**src/rtl/seq_scan_pkg.sv**
```systemverilog
// seq_scan_pkg -- shared definitions for the serial sequence scan controller.
//   state_e     : one-hot controller state encoding (IDLE, ARM, SCAN, DONE)
//   DEF_PAT_W   : default pattern length in bits
//   DEF_CNT_W   : default match-counter width
package seq_scan_pkg;

    typedef enum logic [3:0] {
        S_IDLE = 4'b0001,
        S_ARM  = 4'b0010,
        S_SCAN = 4'b0100,
        S_DONE = 4'b1000
    } state_e;

    localparam int DEF_PAT_W = 5;
    localparam int DEF_CNT_W = 8;

endpackage

```
**src/rtl/seq_scan_engine.sv**
```systemverilog
// seq_scan_engine -- serial pattern detector datapath.
// Holds the bit history, the saturating fill counter and the comparator.
// match_o is combinational: it reports that the bit being shifted in on this
// cycle completes the pattern, so the controller can register the pulse.
// Ports:
//   clk, rst    : clock, synchronous active-high reset
//   clear_i     : clear history and fill count (session start)
//   shift_i     : accept din_i this cycle
//   din_i       : serial data bit
//   overlap_i   : 1 = keep fill count after a match
//   pattern_i   : target pattern, MSB is the first bit expected
//   match_o     : current bit completes a match
module seq_scan_engine
    import seq_scan_pkg::*;
#(
    parameter int PAT_W = DEF_PAT_W
) (
    input  logic             clk,
    input  logic             rst,
    input  logic             clear_i,
    input  logic             shift_i,
    input  logic             din_i,
    input  logic             overlap_i,
    input  logic [PAT_W-1:0] pattern_i,
    output logic             match_o
);

    localparam int FILL_W = $clog2(PAT_W + 1);

    logic [PAT_W-1:0]  hist_q, hist_d;
    logic [FILL_W-1:0] fill_q, fill_d, fill_inc;

    always_comb begin
        hist_d   = {hist_q[PAT_W-2:0], din_i};
        fill_inc = (fill_q == FILL_W'(PAT_W)) ? fill_q : fill_q + 1'b1;
        // Compare against the history including the incoming bit.
        match_o  = shift_i && (fill_inc == FILL_W'(PAT_W)) && (hist_d == pattern_i);
        // Non-overlapping detection restarts the fill so PAT_W fresh bits are needed.
        fill_d   = (match_o && !overlap_i) ? '0 : fill_inc;
    end

    always_ff @(posedge clk) begin
        if (rst || clear_i) begin
            hist_q <= '0;
            fill_q <= '0;
        end else if (shift_i) begin
            hist_q <= hist_d;
            fill_q <= fill_d;
        end
    end

endmodule

```
**src/rtl/seq_scan_ctrl.sv**
```systemverilog
// seq_scan_ctrl -- session controller for a serial sequence detector.
// A session starts with start in IDLE (configuration latched), spends one
// cycle in ARM, then scans valid input bits. Each match gives a one-cycle pd
// pulse and increments match_cnt; reaching a non-zero target ends the session
// through DONE. abort returns to IDLE from ARM/SCAN without pd or done.
// Optional feature: define SEQ_SCAN_OVERLAP_EN to add the cfg_overlap port
// (overlapping detection); without it detection is always non-overlapping.
// Ports:
//   clk, rst       : clock, synchronous active-high reset
//   start, abort   : session control
//   cfg_pattern    : PAT_W-bit target pattern (MSB first)
//   cfg_target     : matches that end the session, 0 = free-run
//   cfg_overlap    : overlapping detection (SEQ_SCAN_OVERLAP_EN only)
//   din_valid, din : serial input bit and qualifier
//   busy           : high in ARM and SCAN
//   pd             : registered match pulse
//   match_cnt      : matches in the current session
//   done           : one-cycle pulse while in DONE
//   dbg_state      : current one-hot controller state
module seq_scan_ctrl
    import seq_scan_pkg::*;
#(
    parameter int PAT_W = DEF_PAT_W,
    parameter int CNT_W = DEF_CNT_W
) (
    input  logic             clk,
    input  logic             rst,
    input  logic             start,
    input  logic             abort,
    input  logic [PAT_W-1:0] cfg_pattern,
    input  logic [CNT_W-1:0] cfg_target,
`ifdef SEQ_SCAN_OVERLAP_EN
    input  logic             cfg_overlap,
`endif
    input  logic             din_valid,
    input  logic             din,
    output logic             busy,
    output logic             pd,
    output logic [CNT_W-1:0] match_cnt,
    output logic             done,
    output logic [3:0]       dbg_state
);

    state_e           state_q;
    logic [PAT_W-1:0] pat_q;
    logic [CNT_W-1:0] tgt_q;
    logic [CNT_W-1:0] cnt_q;
    logic [CNT_W-1:0] cnt_inc;
    logic             ovl_q;
    logic             busy_q, pd_q, done_q;
    logic             eng_clear, eng_shift, eng_match;

    assign cnt_inc = cnt_q + 1'b1;

    // abort gates the shift so a simultaneous match is never counted.
    assign eng_clear = (state_q == S_IDLE) && start;
    assign eng_shift = (state_q == S_SCAN) && din_valid && !abort;

`ifdef SEQ_SCAN_OVERLAP_EN
    always_ff @(posedge clk) begin
        if (rst) begin
            ovl_q <= 1'b0;
        end else if (eng_clear) begin
            ovl_q <= cfg_overlap;
        end
    end
`else
    assign ovl_q = 1'b0;
`endif

    seq_scan_engine #(
        .PAT_W(PAT_W)
    ) u_engine (
        .clk      (clk),
        .rst      (rst),
        .clear_i  (eng_clear),
        .shift_i  (eng_shift),
        .din_i    (din),
        .overlap_i(ovl_q),
        .pattern_i(pat_q),
        .match_o  (eng_match)
    );

    always_ff @(posedge clk) begin
        if (rst) begin
            state_q <= S_IDLE;
            pat_q   <= '0;
            tgt_q   <= '0;
            cnt_q   <= '0;
            busy_q  <= 1'b0;
            pd_q    <= 1'b0;
            done_q  <= 1'b0;
        end else begin
            pd_q   <= 1'b0;
            done_q <= 1'b0;
            case (state_q)
                S_IDLE: begin
                    if (start) begin
                        pat_q   <= cfg_pattern;
                        tgt_q   <= cfg_target;
                        cnt_q   <= '0;
                        busy_q  <= 1'b1;
                        state_q <= S_ARM;
                    end
                end
                S_ARM: begin
                    if (abort) begin
                        busy_q  <= 1'b0;
                        state_q <= S_IDLE;
                    end else begin
                        state_q <= S_SCAN;
                    end
                end
                S_SCAN: begin
                    if (abort) begin
                        busy_q  <= 1'b0;
                        state_q <= S_IDLE;
                    end else if (eng_match) begin
                        pd_q  <= 1'b1;
                        cnt_q <= cnt_inc;
                        if ((tgt_q != '0) && (cnt_inc == tgt_q)) begin
                            done_q  <= 1'b1;
                            busy_q  <= 1'b0;
                            state_q <= S_DONE;
                        end
                    end
                end
                S_DONE: begin
                    state_q <= S_IDLE;
                end
                default: begin
                    busy_q  <= 1'b0;
                    state_q <= S_IDLE;
                end
            endcase
        end
    end

    assign busy      = busy_q;
    assign pd        = pd_q;
    assign done      = done_q;
    assign match_cnt = cnt_q;
    assign dbg_state = state_q;

endmodule

```
**config.mk**
```make
export PLATFORM = ihp-sg13g2
export DESIGN_NAME = seq_scan_ctrl
export DESIGN_NICKNAME = d
export VERILOG_FILES = /design/src/rtl/seq_scan_pkg.sv /design/src/rtl/seq_scan_engine.sv /design/src/rtl/seq_scan_ctrl.sv
export SDC_FILE = /design/constraint.sdc
export NUM_CORES = 1
export LEC_CHECK = 0
export BUFFER_PORTS_ARGS = -buffer_cell sg13g2_buf_4
export CAP_MARGIN = 0
export CORE_MARGIN = 35
export CORE_UTILIZATION = 40
export DETAILED_ROUTE_END_ITERATION = 10
export GPL_ROUTABILITY_DRIVEN = 0
export PLACE_DENSITY = 0.63
export SYNTH_ARGS = -nofsm -noshare
export SYNTH_HDL_FRONTEND = slang
export SYNTH_SLANG_ARGS = --single-unit
```
**constraint.sdc**
```tcl
create_clock -name clk -period 1.9 [get_ports clk]
set_input_delay 0.095 -clock clk [delete_from_list [all_inputs] [get_ports clk]]
set_output_delay 0.095 -clock clk [all_outputs]
set_load 0.01 [all_outputs]
```
**ihp-sg13g2_excerpts/config.mk**
```make
# From ihp-sg13g2/config.mk (excerpt)
# A value set with ?= is a default, which the design's own settings replace.
export DONT_USE_CELLS += \
sg13g2_lgcp_1 \
sg13g2_sighold \
sg13g2_slgcp_1 \
sg13g2_dfrbp_2
export IO_PLACER_V ?= Metal2
export IO_PLACER_H ?= Metal3
export CORE_MARGIN ?= 17.5
export PLACE_DENSITY ?= 0.65
export MIN_ROUTING_LAYER    ?= Metal2
export MAX_ROUTING_LAYER    ?= Metal5
```
**ihp-sg13g2_excerpts/tech.lef**
```lef
# From ihp-sg13g2/lef/sg13g2_tech.lef (excerpt)
LAYER Metal2
  TYPE ROUTING ;
  DIRECTION VERTICAL ;
  PITCH 0.48 ;
  WIDTH 0.20 ;
END Metal2
LAYER Metal3
  TYPE ROUTING ;
  DIRECTION HORIZONTAL ;
  PITCH 0.42 ;
  WIDTH 0.20 ;
END Metal3
LAYER Metal4
  TYPE ROUTING ;
  DIRECTION VERTICAL ;
  PITCH 0.48 ;
  WIDTH 0.20 ;
END Metal4
LAYER Metal5
  TYPE ROUTING ;
  DIRECTION HORIZONTAL ;
  PITCH 0.42 ;
  WIDTH 0.20 ;
END Metal5
# From ihp-sg13g2/lef/sg13g2_stdcell.lef (excerpt)
SITE CoreSite
  CLASS CORE ;
  SIZE 0.48 BY 3.78 ;
END CoreSite
```
**ihp-sg13g2_excerpts/setRC.tcl**
```tcl
# From ihp-sg13g2/setRC.tcl (excerpt)
# kohm/um and pF/um, for estimates until the routed wires are extracted.
set_layer_rc -layer Metal2 -resistance 2.53519E-03 -capacitance 1.69121E-04
set_layer_rc -layer Metal3 -resistance 1.54329E-03 -capacitance 1.82832E-04
set_layer_rc -layer Metal4 -resistance 6.31424E-04 -capacitance 1.66454E-04
set_layer_rc -layer Metal5 -resistance 6.84051E-04 -capacitance 8.57431E-05
set_wire_rc -signal -resistance 2.07259E-03 -capacitance 1.73072E-04
set_wire_rc -clock -resistance 2.48603E-03 -capacitance 1.44812E-04
```
**ihp-sg13g2_excerpts/cells.lib**
```liberty
/* Excerpt of the cell library that the flow read, with its values unchanged. Cells: for some kinds
   of gate, the type with the most total area after synthesis (run 1). It also covers part of the
   worst setup path after layout (run 1). Delay tables are given for some arcs of that path, cut to
   the rows and columns near its slews and loads. Of an arc's conditions, only those that set its
   delay on the path are kept. Everything else is left out. */
/* ihp-sg13g2/lib/sg13g2_stdcell_typ_1p20V_25C.lib */
library (sg13g2_stdcell_typ_1p20V_25C) {
  delay_model : table_lookup;
  capacitive_load_unit (1,pf);
  leakage_power_unit : "1pW";
  time_unit : "1ns";
  voltage_unit : "1V";
  nom_temperature : 25;
  nom_voltage : 1.2;
  operating_conditions (sg13g2_stdcell_typ_1p20V_25C) {
    process : 1;
    temperature : 25;
    voltage : 1.2;
  }
  lu_table_template (TIMING_DELAY_7x7ds1) {
    variable_1 : input_net_transition;
    variable_2 : total_output_net_capacitance;
  }
  cell (sg13g2_a21oi_1) {
    area : 9.072;
    cell_leakage_power : 114.477;
    pin (Y) {
      direction : "output";
      function : "!((A1*A2)+B1)";
    }
    pin (A1) {
      direction : "input";
      capacitance : 0.00301392;
    }
    pin (A2) {
      direction : "input";
      capacitance : 0.00304949;
    }
    pin (B1) {
      direction : "input";
      capacitance : 0.00287829;
    }
  }
  cell (sg13g2_a221oi_1) {
    area : 14.5152;
    pin (Y) {
      direction : "output";
      function : "!((A1*A2)+(B1*B2)+C1)";
      timing () {
        related_pin : "A2";
        timing_sense : negative_unate;
        timing_type : combinational;
        when : "(A1 * B1 * !B2 * !C1)";
        cell_rise (TIMING_DELAY_7x7ds1) {
          index_1 ("0.0186, 0.0966");
          index_2 ("0.001, 0.0234");
          values ( \
            "0.118621, 0.318279", \
            "0.148888, 0.349803" \
          );
        }
      }
    }
    pin (A1) {
      direction : "input";
      capacitance : 0.00296655;
    }
    pin (A2) {
      direction : "input";
      capacitance : 0.00300247;
    }
    pin (B1) {
      direction : "input";
      capacitance : 0.00292453;
    }
    pin (B2) {
      direction : "input";
      capacitance : 0.00302059;
    }
    pin (C1) {
      direction : "input";
      capacitance : 0.0028559;
    }
  }
  cell (sg13g2_buf_1) {
    area : 7.2576;
    pin (X) {
      direction : "output";
      function : "A";
      timing () {
        related_pin : "A";
        timing_sense : positive_unate;
        timing_type : combinational;
        cell_rise (TIMING_DELAY_7x7ds1) {
          index_1 ("0.174, 0.3294");
          index_2 ("0.0234, 0.039");
          values ( \
            "0.170779, 0.214343", \
            "0.202704, 0.246186" \
          );
        }
      }
    }
    pin (A) {
      direction : "input";
      capacitance : 0.00226339;
    }
  }
  cell (sg13g2_dfrbpq_1) {
    area : 48.9888;
    cell_leakage_power : 510.516;
    pin (Q) {
      direction : "output";
      function : "IQ";
      timing () {
        related_pin : "CLK";
        timing_sense : non_unate;
        timing_type : rising_edge;
        cell_fall (TIMING_DELAY_7x7ds1) {
          index_1 ("0.0186, 0.0966");
          index_2 ("0.001, 0.0234, 0.039");
          values ( \
            "0.154285, 0.209118, 0.243731", \
            "0.191894, 0.246853, 0.281603" \
          );
        }
      }
    }
    pin (CLK) {
      direction : "input";
      capacitance : 0.00276968;
    }
    pin (D) {
      direction : "input";
      capacitance : 0.00141962;
    }
    pin (RESET_B) {
      direction : "input";
      capacitance : 0.00508666;
    }
    ff (IQ,IQN) {
      clear : "RESET_B'";
      clocked_on : "CLK";
      next_state : "D";
    }
  }
  cell (sg13g2_nand2_1) {
    area : 7.2576;
    cell_leakage_power : 81.2456;
    pin (Y) {
      direction : "output";
      function : "!(A*B)";
    }
    pin (A) {
      direction : "input";
      capacitance : 0.00288593;
    }
    pin (B) {
      direction : "input";
      capacitance : 0.00297812;
    }
  }
  cell (sg13g2_nand4_1) {
    area : 10.8864;
    pin (Y) {
      direction : "output";
      function : "!(A*B*C*D)";
      timing () {
        related_pin : "D";
        timing_sense : negative_unate;
        timing_type : combinational;
        cell_fall (TIMING_DELAY_7x7ds1) {
          index_1 ("0.0966, 0.174");
          index_2 ("0.001, 0.0234");
          values ( \
            "0.108794, 0.289985", \
            "0.1265, 0.313436" \
          );
        }
      }
    }
    pin (A) {
      direction : "input";
      capacitance : 0.00287103;
    }
    pin (B) {
      direction : "input";
      capacitance : 0.00301034;
    }
    pin (C) {
      direction : "input";
      capacitance : 0.00302907;
    }
    pin (D) {
      direction : "input";
      capacitance : 0.00299934;
    }
  }
  cell (sg13g2_nor2_1) {
    area : 7.2576;
    cell_leakage_power : 82.9235;
    pin (Y) {
      direction : "output";
      function : "!(A+B)";
    }
    pin (A) {
      direction : "input";
      capacitance : 0.00304068;
    }
    pin (B) {
      direction : "input";
      capacitance : 0.00291906;
    }
  }
  cell (sg13g2_nor3_2) {
    area : 16.3296;
    pin (Y) {
      direction : "output";
      function : "!(A+B+C)";
      timing () {
        related_pin : "A";
        timing_sense : negative_unate;
        timing_type : combinational;
        cell_rise (TIMING_DELAY_7x7ds1) {
          index_1 ("0.0966, 0.174, 0.3294");
          index_2 ("0.001, 0.0468");
          values ( \
            "0.0948904, 0.301871", \
            "0.109775, 0.323608", \
            "0.128533, 0.362803" \
          );
        }
      }
    }
    pin (A) {
      direction : "input";
      capacitance : 0.00575969;
    }
    pin (B) {
      direction : "input";
      capacitance : 0.0057518;
    }
    pin (C) {
      direction : "input";
      capacitance : 0.00557185;
    }
  }
  cell (sg13g2_xnor2_1) {
    area : 14.5152;
    cell_leakage_power : 194.767;
    pin (Y) {
      direction : "output";
      function : "!(A^B)";
    }
    pin (A) {
      direction : "input";
      capacitance : 0.00562179;
    }
    pin (B) {
      direction : "input";
      capacitance : 0.00508831;
    }
  }
}
```
## The excerpt's cells in the synthesized netlist (run 1)

Cells by type:

| cell | number | total area (µm²) |
|---|---|---|
| dfrbpq_1 | 35 | 1714.6 |
| nand2_1 | 45 | 326.6 |
| a21oi_1 | 31 | 281.2 |
| a221oi_1 | 10 | 145.2 |
| xnor2_1 | 9 | 130.6 |
| nor2_1 | 13 | 94.3 |
| buf_1 | 7 | 50.8 |
| nand4_1 | 4 | 43.5 |
| nor3_2 | 1 | 16.3 |
| other types (24) | 76 | 782.0 |
| all cells | 231 | 3585.2 |

## Worst setup path after layout (run 1), arc by arc

With extracted wires. A load is pins plus wire; the timer also models wire resistance, so a delay can differ from the table's value at that load.

- Kind: register -> register
- Clock arrival at the launching flip-flop: 0.2266 ns

Arc by arc:

| cell | pins | transitions | wire delay to the input (ns) | input slew (ns) | output load (pF) | cell delay (ns) | output arrival (ns) |
|---|---|---|---|---|---|---|---|
| dfrbpq_1 | CLK to Q | rise to fall | 0.0000 | 0.0401 | 0.0233 | 0.2191 | 0.4456 |
| nor2_2 | A to Y | fall to rise | 0.0002 | 0.0774 | 0.0291 | 0.1461 | 0.5919 |
| nand4_1 | D to Y | rise to fall | 0.0003 | 0.1350 | 0.0183 | 0.2597 | 0.8519 |
| nor3_2 | A to Y | fall to rise | 0.0003 | 0.2295 | 0.0232 | 0.2236 | 1.0758 |
| buf_1 | A to X | rise to rise | 0.0005 | 0.1854 | 0.0334 | 0.2008 | 1.2771 |
| nand3_1 | C to Y | rise to fall | 0.0004 | 0.1423 | 0.0039 | 0.1116 | 1.3892 |
| a221oi_1 | A2 to Y | fall to rise | 0.0000 | 0.0724 | 0.0026 | 0.1535 | 1.5427 |

- Arrival: 1.5427 ns
- Data required time: 1.9867 ns
- Setup slack: 0.4439 ns

==> summary.md, run 1 <==
| Metric | Value |
|---|---|
| Via count | `1,764` |
| Yosys reg bits | `35` |
| Final nets | `329` |
| Ys Warns | `1` |
| # rows | `24` |
| Tap cells | `0` |
| CP Launch Type | `flip-flop` |
| Post-DP HPWL | `between 5000 and 6000 um` |
| Critical path capture point type | `flip-flop` |
| Iteration-0 DRC Markers | `120` |
| Status | `finished clean` |
| Die Span X | `165 um` |
| Data required, critical path | `1990 ps` |
| Filler Cell Count | `529` |
| Core area | `about 0.0086 sq mm` |
| Post-route DRC | `0` |
| Pins over their fanout limit | `0` |
| CTS tree | `done` |
| Number of global-route vias before repair | `1,749` |
| DIE HEIGHT | `165 um` |
| PD cells | `338 mW/mm^2` |
| Number of I/O port buffers | `33` |
| Initial antenna violation count | `0` |
| H-Tree Depth | `3` |
| Clk pin slew, worst setup/hold paths | `about 40 ps` |
| Area contributors post-synth | `dfrbpq_1 (48%), nand2_1 (9.1%), a21oi_1 (7.8%), a221oi_1 (4.0%), xnor2_1 (3.6%)` |
| DR pass1 iterations | `4` |
| DRT antenna net count | `0` |
| CP arrival | `around 1500 ps` |
| Critical path cell sequence | `nor2_2, nand4_1, nor3_2, buf_1, nand3_1, a221oi_1` |
| HP Class | `primary input to flip-flop` |
| Share of cells above drive strength 1 | `15.7%` |
| Post-CTS Hold Buffers | `0` |
| Cts repair resizes | `0` |
| Slowest CP cell | `nand4_1` |
| Maximum fanout along the worst path | `8` |
| Largest net degree at the start of global routing | `9` |
| Root Buffer | `buf_4` |
| Setup bufs post-CTS | `0` |
| Share of the synthesized area in the top cell type | `47.8%` |
| Synth Flop Type | `dfrbpq_1` |
| Skew-Pair Late Insertion Delay | `230 ps` |
| Initial Utilization | `41.8%` |
| Worst-case vdd ir drop | `13.3 mV` |
| Tightest Pin Transition | `358 ps` |
| WS Path Type | `flip-flop to flip-flop` |
| Top cells by instance count after synthesis | `nand2_1 (45), dfrbpq_1 (35), a21oi_1 (31)` |
| Ant. Diodes | `0` |
| R2R depth | `6` |
| DR WL/cell | `23.2 um` |
| P&R area growth vs syn | `24.0%` |
| Final setup fails | `0` |
| Tmin final | `1460 ps` |
| Crit path launch | `dbg_state[0]` |
| Tcrit/Tclk final | `76.6%` |
| Total grt overflow | `0` |
| Fin. Hold Viols | `0` |
| First-pass GRT wire length | `11,100 um` |
| Fmax | `687 MHz` |
| Worst setup path endpoint | `match_cnt[1]` |
| Netlist cell types | `33` |
| Slew headroom | `between 80% and 90%` |
| Most numerous cell in the Yosys netlist | `nand2_1` |
| Clock Path Buffers | `2` |
| I/O pin total | `34` |
| Drt total wl | `7260 um` |
| Vias per Instance | `5.64` |
| Mapped Area | `approximately 0.0036 sq mm` |
| Number of buffers created by CTS | `9` |
| Sequential area share after synthesis | `47.8%` |
| Final Max Tran Viols | `0` |
| Avg Synthesized Cell Area | `15.5 sq um` |
| Synth Instances | `231` |
| Die area | `0.0271 sq mm` |
| Synth area leader | `dfrbpq_1` |
| All-layer global routing usage | `3.76%` |
| WHS | `approximately 33 ps` |
| Critical R2R Capture | `match_cnt[1]` |
| Flop2flop setup slack | `440 ps` |
| Max-Cap Viols | `0` |
| RSZ-0062 raised after global routing | `no` |
| Leakage | `around 0.27 uW` |
| Setup TNS | `0 ps` |
| Setup Skew | `approximately 1.9 ps` |
| Worst reg2reg path startpoint | `dbg_state[0]` |
| Max stage delay on crit path | `260 ps` |
| TritonCTS Sinks | `35` |
==> cell type report <==
cell class,instances,area [sq um],area share (%)
clock inverter,5,27.2,0.612
tie,35,254,5.71
timing repair buffer,44,559,12.6
inverter,10,54.4,1.22
sequential,35,1710,38.6
clock buffer,9,131,2.94
multi-input combinational,175,1710,38.4
==> worst max-delay path, delay by kind of cell (launching register included) <==
family / cells / cell delay (ps)
and+or+nand+nor: 4 / 740
DFF: 1 / 220
buffers and inverters: 1 / 200
AOI/OAI and AO/OA: 1 / 150
==> worst min-delay path by stage <==
| stage | start | to | cells after the start |
|---|---|---|---|
| 5_1_grt | cfg_target[1] | tgt_q[1] | 3 |
| 6_report | cfg_pattern[1] | pat_q[1] | 3 |
| 4_1_cts | cfg_pattern[0] | pat_q[0] | 3 |
| 2_1_floorplan | din | u_engine.hist_q[0] | 2 |
| 3_5_place_dp | cfg_pattern[0] | pat_q[0] | 3 |
| 3_3_place_gp | cfg_target[4] | tgt_q[4] | 3 |
==> metal layers <==
metal	part of all wire (%)	up-vias	wire length (um)	GRT usage (%)
Metal2	52	794	3790	9.07
Metal1	-	960	-	-
Metal5	0	-	0	0
Metal3	47	10	3420	6.26
Metal4	0.65	0	47	0
==> report_power, final <==
group          switching, uW  internal, uW
Combinational           62.2          50.3
Sequential              13.1          1020
Clock                    175           181
Total                    251          1250
==> cell families (layout without fill, tap and decap cells) <==
| kind of cell | after synthesis | after routing | share of synthesized area, % |
|---|---|---|---|
| buffers and inverters | 20 | 68 | 4.40 |
| AND/OR/NAND/NOR | 113 | 113 | 28.0 |
| multiplexers | 1 | 1 | 0.557 |
| XOR/XNOR | 12 | 12 | 4.86 |
| AO/OA/AOI/OAI | 49 | 49 | 14.1 |
| other | 1 | 35 | 0.202 |
| flip-flops | 35 | 35 | 47.8 |
==> layout by cell type, fill, tap and decap left out, drive strengths merged, types with 5 or more instances in the layout <==
| cell | count |
|---|---|
| buf | 53 |
| nand2 | 45 |
| dfrbpq | 35 |
| tiehi | 35 |
| a21oi | 32 |
| inv | 15 |
| nor2 | 14 |
| a221oi | 10 |
| nor3 | 10 |
| xnor2 | 9 |
| nand3 | 7 |
| o21ai | 6 |
| and4 | 5 |
| nor2b | 5 |
==> flip-flops by register name, summed over array words and instances (netlist names) <==
| signal | cells |
|---|---|
| tgt_q | 8 |
| done | 1 |
| u_engine.hist_q | 4 |
| pat_q | 5 |
| u_engine.fill_q | 3 |
| busy | 1 |
| match_cnt | 8 |
| dbg_state | 4 |
| pd | 1 |
==> through the flow <==
| step | instance area, sq um | std cells | util [%] | total power, uW | worst slack, ps |
|---|---|---|---|---|---|
| floorplan | 3830 | 265 | - | 1110 | 730 |
| global placement | 4290 | 299 | 50.0 | 1160 | 513 |
| detailed placement | 4290 | 299 | 50.0 | 1160 | 457 |
| CTS | 4450 | 313 | 51.8 | 1510 | 438 |
| global route | 4450 | 313 | 51.8 | 1560 | 303 |
| finish | 4450 | 313 | 51.8 | 1500 | 444 |
Note: power is estimated with default switching activity, not from simulation.
==> run 2: changes to the inputs <==
clock period = 1.5 ns   (was 1.9 ns; I/O delays follow)
==> run 2 against run 1 <==
  * Flip-flop and latch count stayed put
  * Sequential share of layout area fell by 1.3 points
  * Sequential power is 27% higher
  * Cell count grew 4.2%
  * Core utilization increased by 1.9 points
  * First-iteration DRC count decreased by 43%
  * Die area unchanged
==> summary.md, run 2 (synthesis gave the netlist of run 1 again) <==
| Metric | Value |
|---|---|
| Status | `finished clean (unchanged)` |
| Data required, critical path | `1620 ps (was 1990 ps)` |
| HP Class | `primary input to flip-flop (unchanged)` |
| Initial antenna violation count | `0 (unchanged)` |
| Share of cells above drive strength 1 | `15.3% (was 15.7%)` |
| Number of buffers created by CTS | `9 (unchanged)` |
| Slew headroom | `89.4% (was 85.7%)` |
| Via count | `1,784 (was 1,764)` |
| H-Tree Depth | `3 (unchanged)` |
| Most common cell after layout, fill and taps aside | `nand2_1 (unchanged)` |
| Post-DP HPWL | `5970 um (was 5890 um)` |
| R2R depth | `6 (unchanged)` |
| Tcrit/Tclk final | `90.4% (was 76.6%)` |
| Metal2 wire length | `3790 um (about the same)` |
| Pins over their fanout limit | `0 (unchanged)` |
| Sequential Power Share | `68.1% (was 68.8%)` |
| Int Pwr | `1600 uW (was 1250 uW)` |
| TritonCTS Sinks | `35 (unchanged)` |
| Switch Pwr | `324 uW (was 251 uW)` |
| Drt total wl | `7430 um (was 7260 um)` |
| DRT antenna net count | `0 (unchanged)` |
| DR WL/cell | `22.8 um (was 23.2 um)` |
| Core area | `0.00858 sq mm (unchanged)` |
| CP arrival | `1470 ps (was 1540 ps)` |
| DIE HEIGHT | `165 um (unchanged)` |
| Root Buffer | `buf_4 (unchanged)` |
| I/O pin total | `34 (unchanged)` |
| Number of I/O port buffers | `33 (unchanged)` |
| Fin util | `53.7% (was 51.8%)` |
| Leakage | `0.269 uW (was 0.272 uW)` |
| Initial Utilization | `41.8% (unchanged)` |
| Die area | `0.0271 sq mm (unchanged)` |
| Setup Skew | `8.47 ps (was 1.90 ps)` |
| PD cells | `417 mW/mm^2 (was 338 mW/mm^2)` |
| Setup bufs post-CTS | `0 (unchanged)` |
| Final Max Tran Viols | `0 (unchanged)` |
| Post-route DRC | `0 (unchanged)` |
| Clk pin slew, worst setup/hold paths | `50 ps (was 40 ps)` |
| Setup ws final | `144 ps (was 444 ps)` |
| DR WL Metal3 | `3550 um (was 3420 um)` |
| CP Launch Type | `flip-flop (unchanged)` |
| Critical R2R Capture | `tgt_q[0] (was match_cnt[1])` |
| Fmax | `737 MHz (was 687 MHz)` |
| Worst setup path endpoint | `tgt_q[0] (was match_cnt[1])` |
| Maximum fanout along the worst path | `6 (was 8)` |
| Clock Path Buffers | `2 (unchanged)` |
| Tmin final | `1360 ps (was 1460 ps)` |
| WS Path Type | `flip-flop to flip-flop (unchanged)` |
| Metal4 wire length | `89 um (was 47 um)` |
| Critical path capture point type | `flip-flop (unchanged)` |
| Skew-Pair Late Insertion Delay | `230 ps (about the same)` |
| P&R area growth vs syn | `28.4% (was 24.0%)` |
| All-layer global routing usage | `3.93% (was 3.76%)` |
| Vias per Instance | `5.47 (was 5.64)` |
| # rows | `24 (unchanged)` |
| Combinational share of power | `8.1% (was 7.5%)` |
| Worst reg2reg path startpoint | `dbg_state[2] (was dbg_state[0])` |
| Max-Cap Viols | `0 (unchanged)` |
| Pre-CTS setup slack | `218 ps (was 457 ps)` |
| Final nets | `342 (was 329)` |
| Ant. Diodes | `0 (unchanged)` |
| DR pass1 iterations | `4 (unchanged)` |
| Final setup fails | `0 (unchanged)` |
| Die Span X | `165 um (unchanged)` |
| RSZ-0062 raised after global routing | `no (unchanged)` |
| Iteration-0 DRC Markers | `68 (was 120)` |
| Sw Share | `16.9% (was 16.7%)` |
| First-pass GRT wire length | `11,600 um (was 11,100 um)` |
| Fin. Hold Viols | `0 (unchanged)` |
| Most frequent cells in the layout | `nand2_1 (45), buf_4 (42), dfrbpq_1 (35), tiehi (35), a21oi_1 (31) (unchanged)` |
| Total grt overflow | `0 (unchanged)` |
| Tightest Pin Transition | `266 ps (was 358 ps)` |
| Total Power | `1920 uW (was 1500 uW)` |
| Tap cells | `0 (unchanged)` |
| Crit path launch | `dbg_state[2] (was dbg_state[0])` |
| Number of global-route vias before repair | `1,872 (was 1,749)` |
| Flop2flop setup slack | `140 ps (was 440 ps)` |
| Largest net degree at the start of global routing | `9 (unchanged)` |
| Setup TNS | `0 ps (unchanged)` |
| CTS tree | `done (unchanged)` |
| WHS | `15.6 ps (was 33.1 ps)` |
| Worst-case vdd ir drop | `6.27 mV (was 13.3 mV)` |
| Clk pwr share | `23.8% (was 23.7%)` |
[run 2: changes by cell type in the layout (fill, tap and decap cells not counted)]
| cell | delta |
|---|---|
| buf_1 | +5 |
| buf_2 | +1 |
| dlygate4sd3_1 | +7 |
[run 2: worst max-delay path, stage by stage, from the launching register on]
cell and delay, ps:
dfrbpq_1 240, nand3b_1 220, nor2_1 130, buf_1 140, nand2_1 70, a21oi_1 60
dlygate4sd3_1 370
[run 2: worst min path at each step]
| stage | cells past startpoint | slack [ps] | endpoint | start |
|---|---|---|---|---|
| 5_1_grt | 3 | 0.8 | tgt_q[6] | cfg_target[6] |
| 3_3_place_gp | 2 | 240 | tgt_q[0] | rst |
| 6_report | 3 | 20 | tgt_q[5] | cfg_target[5] |
| 4_1_cts | 3 | 1 | tgt_q[5] | cfg_target[5] |
| 2_1_floorplan | 2 | 180 | u_engine.hist_q[0] | din |
| 3_5_place_dp | 2 | 240 | tgt_q[0] | rst |
[run 2: power groups by stage]
stage	logic (uW)	clock network (uW)	registers, uW
floorplan	85.2	0	1320
global placement	144	0	1320
detailed placement	144	0	1320
CTS	151	475	1310
global route	174	518	1310
finish	156	457	1310
[run 2: cell type report]
class                      instances  area (sq um)
clock buffer                       9           131
clock inverter                     5          27.2
fill                             492          3970
inverter                          10          54.4
multi-input combinational        175          1710
sequential                        35          1710
tie                               35           254
timing repair buffer              57           719
[run 2: metal layers]
layer   GRT usage [%]  up-vias  share of wire, %
Metal1              -      987                 -
Metal3           6.78       18                48
Metal4              0        3               1.2
Metal2           9.15      776                51
Metal5              0        -              0.16
[run 2: timing repair]
action / in CTS / in global routing
hold buffers: 4 / 3
hold endpoints to repair: 4 / 3
gates resized for setup: 0 / 0
[run 2: per-stage QoR]
stage / instances / instance area, sq um
global placement: 305 / 4330
CTS: 323 / 4560
finish: 326 / 4600
global route: 326 / 4600
detailed placement: 305 / 4330
floorplan: 265 / 3830
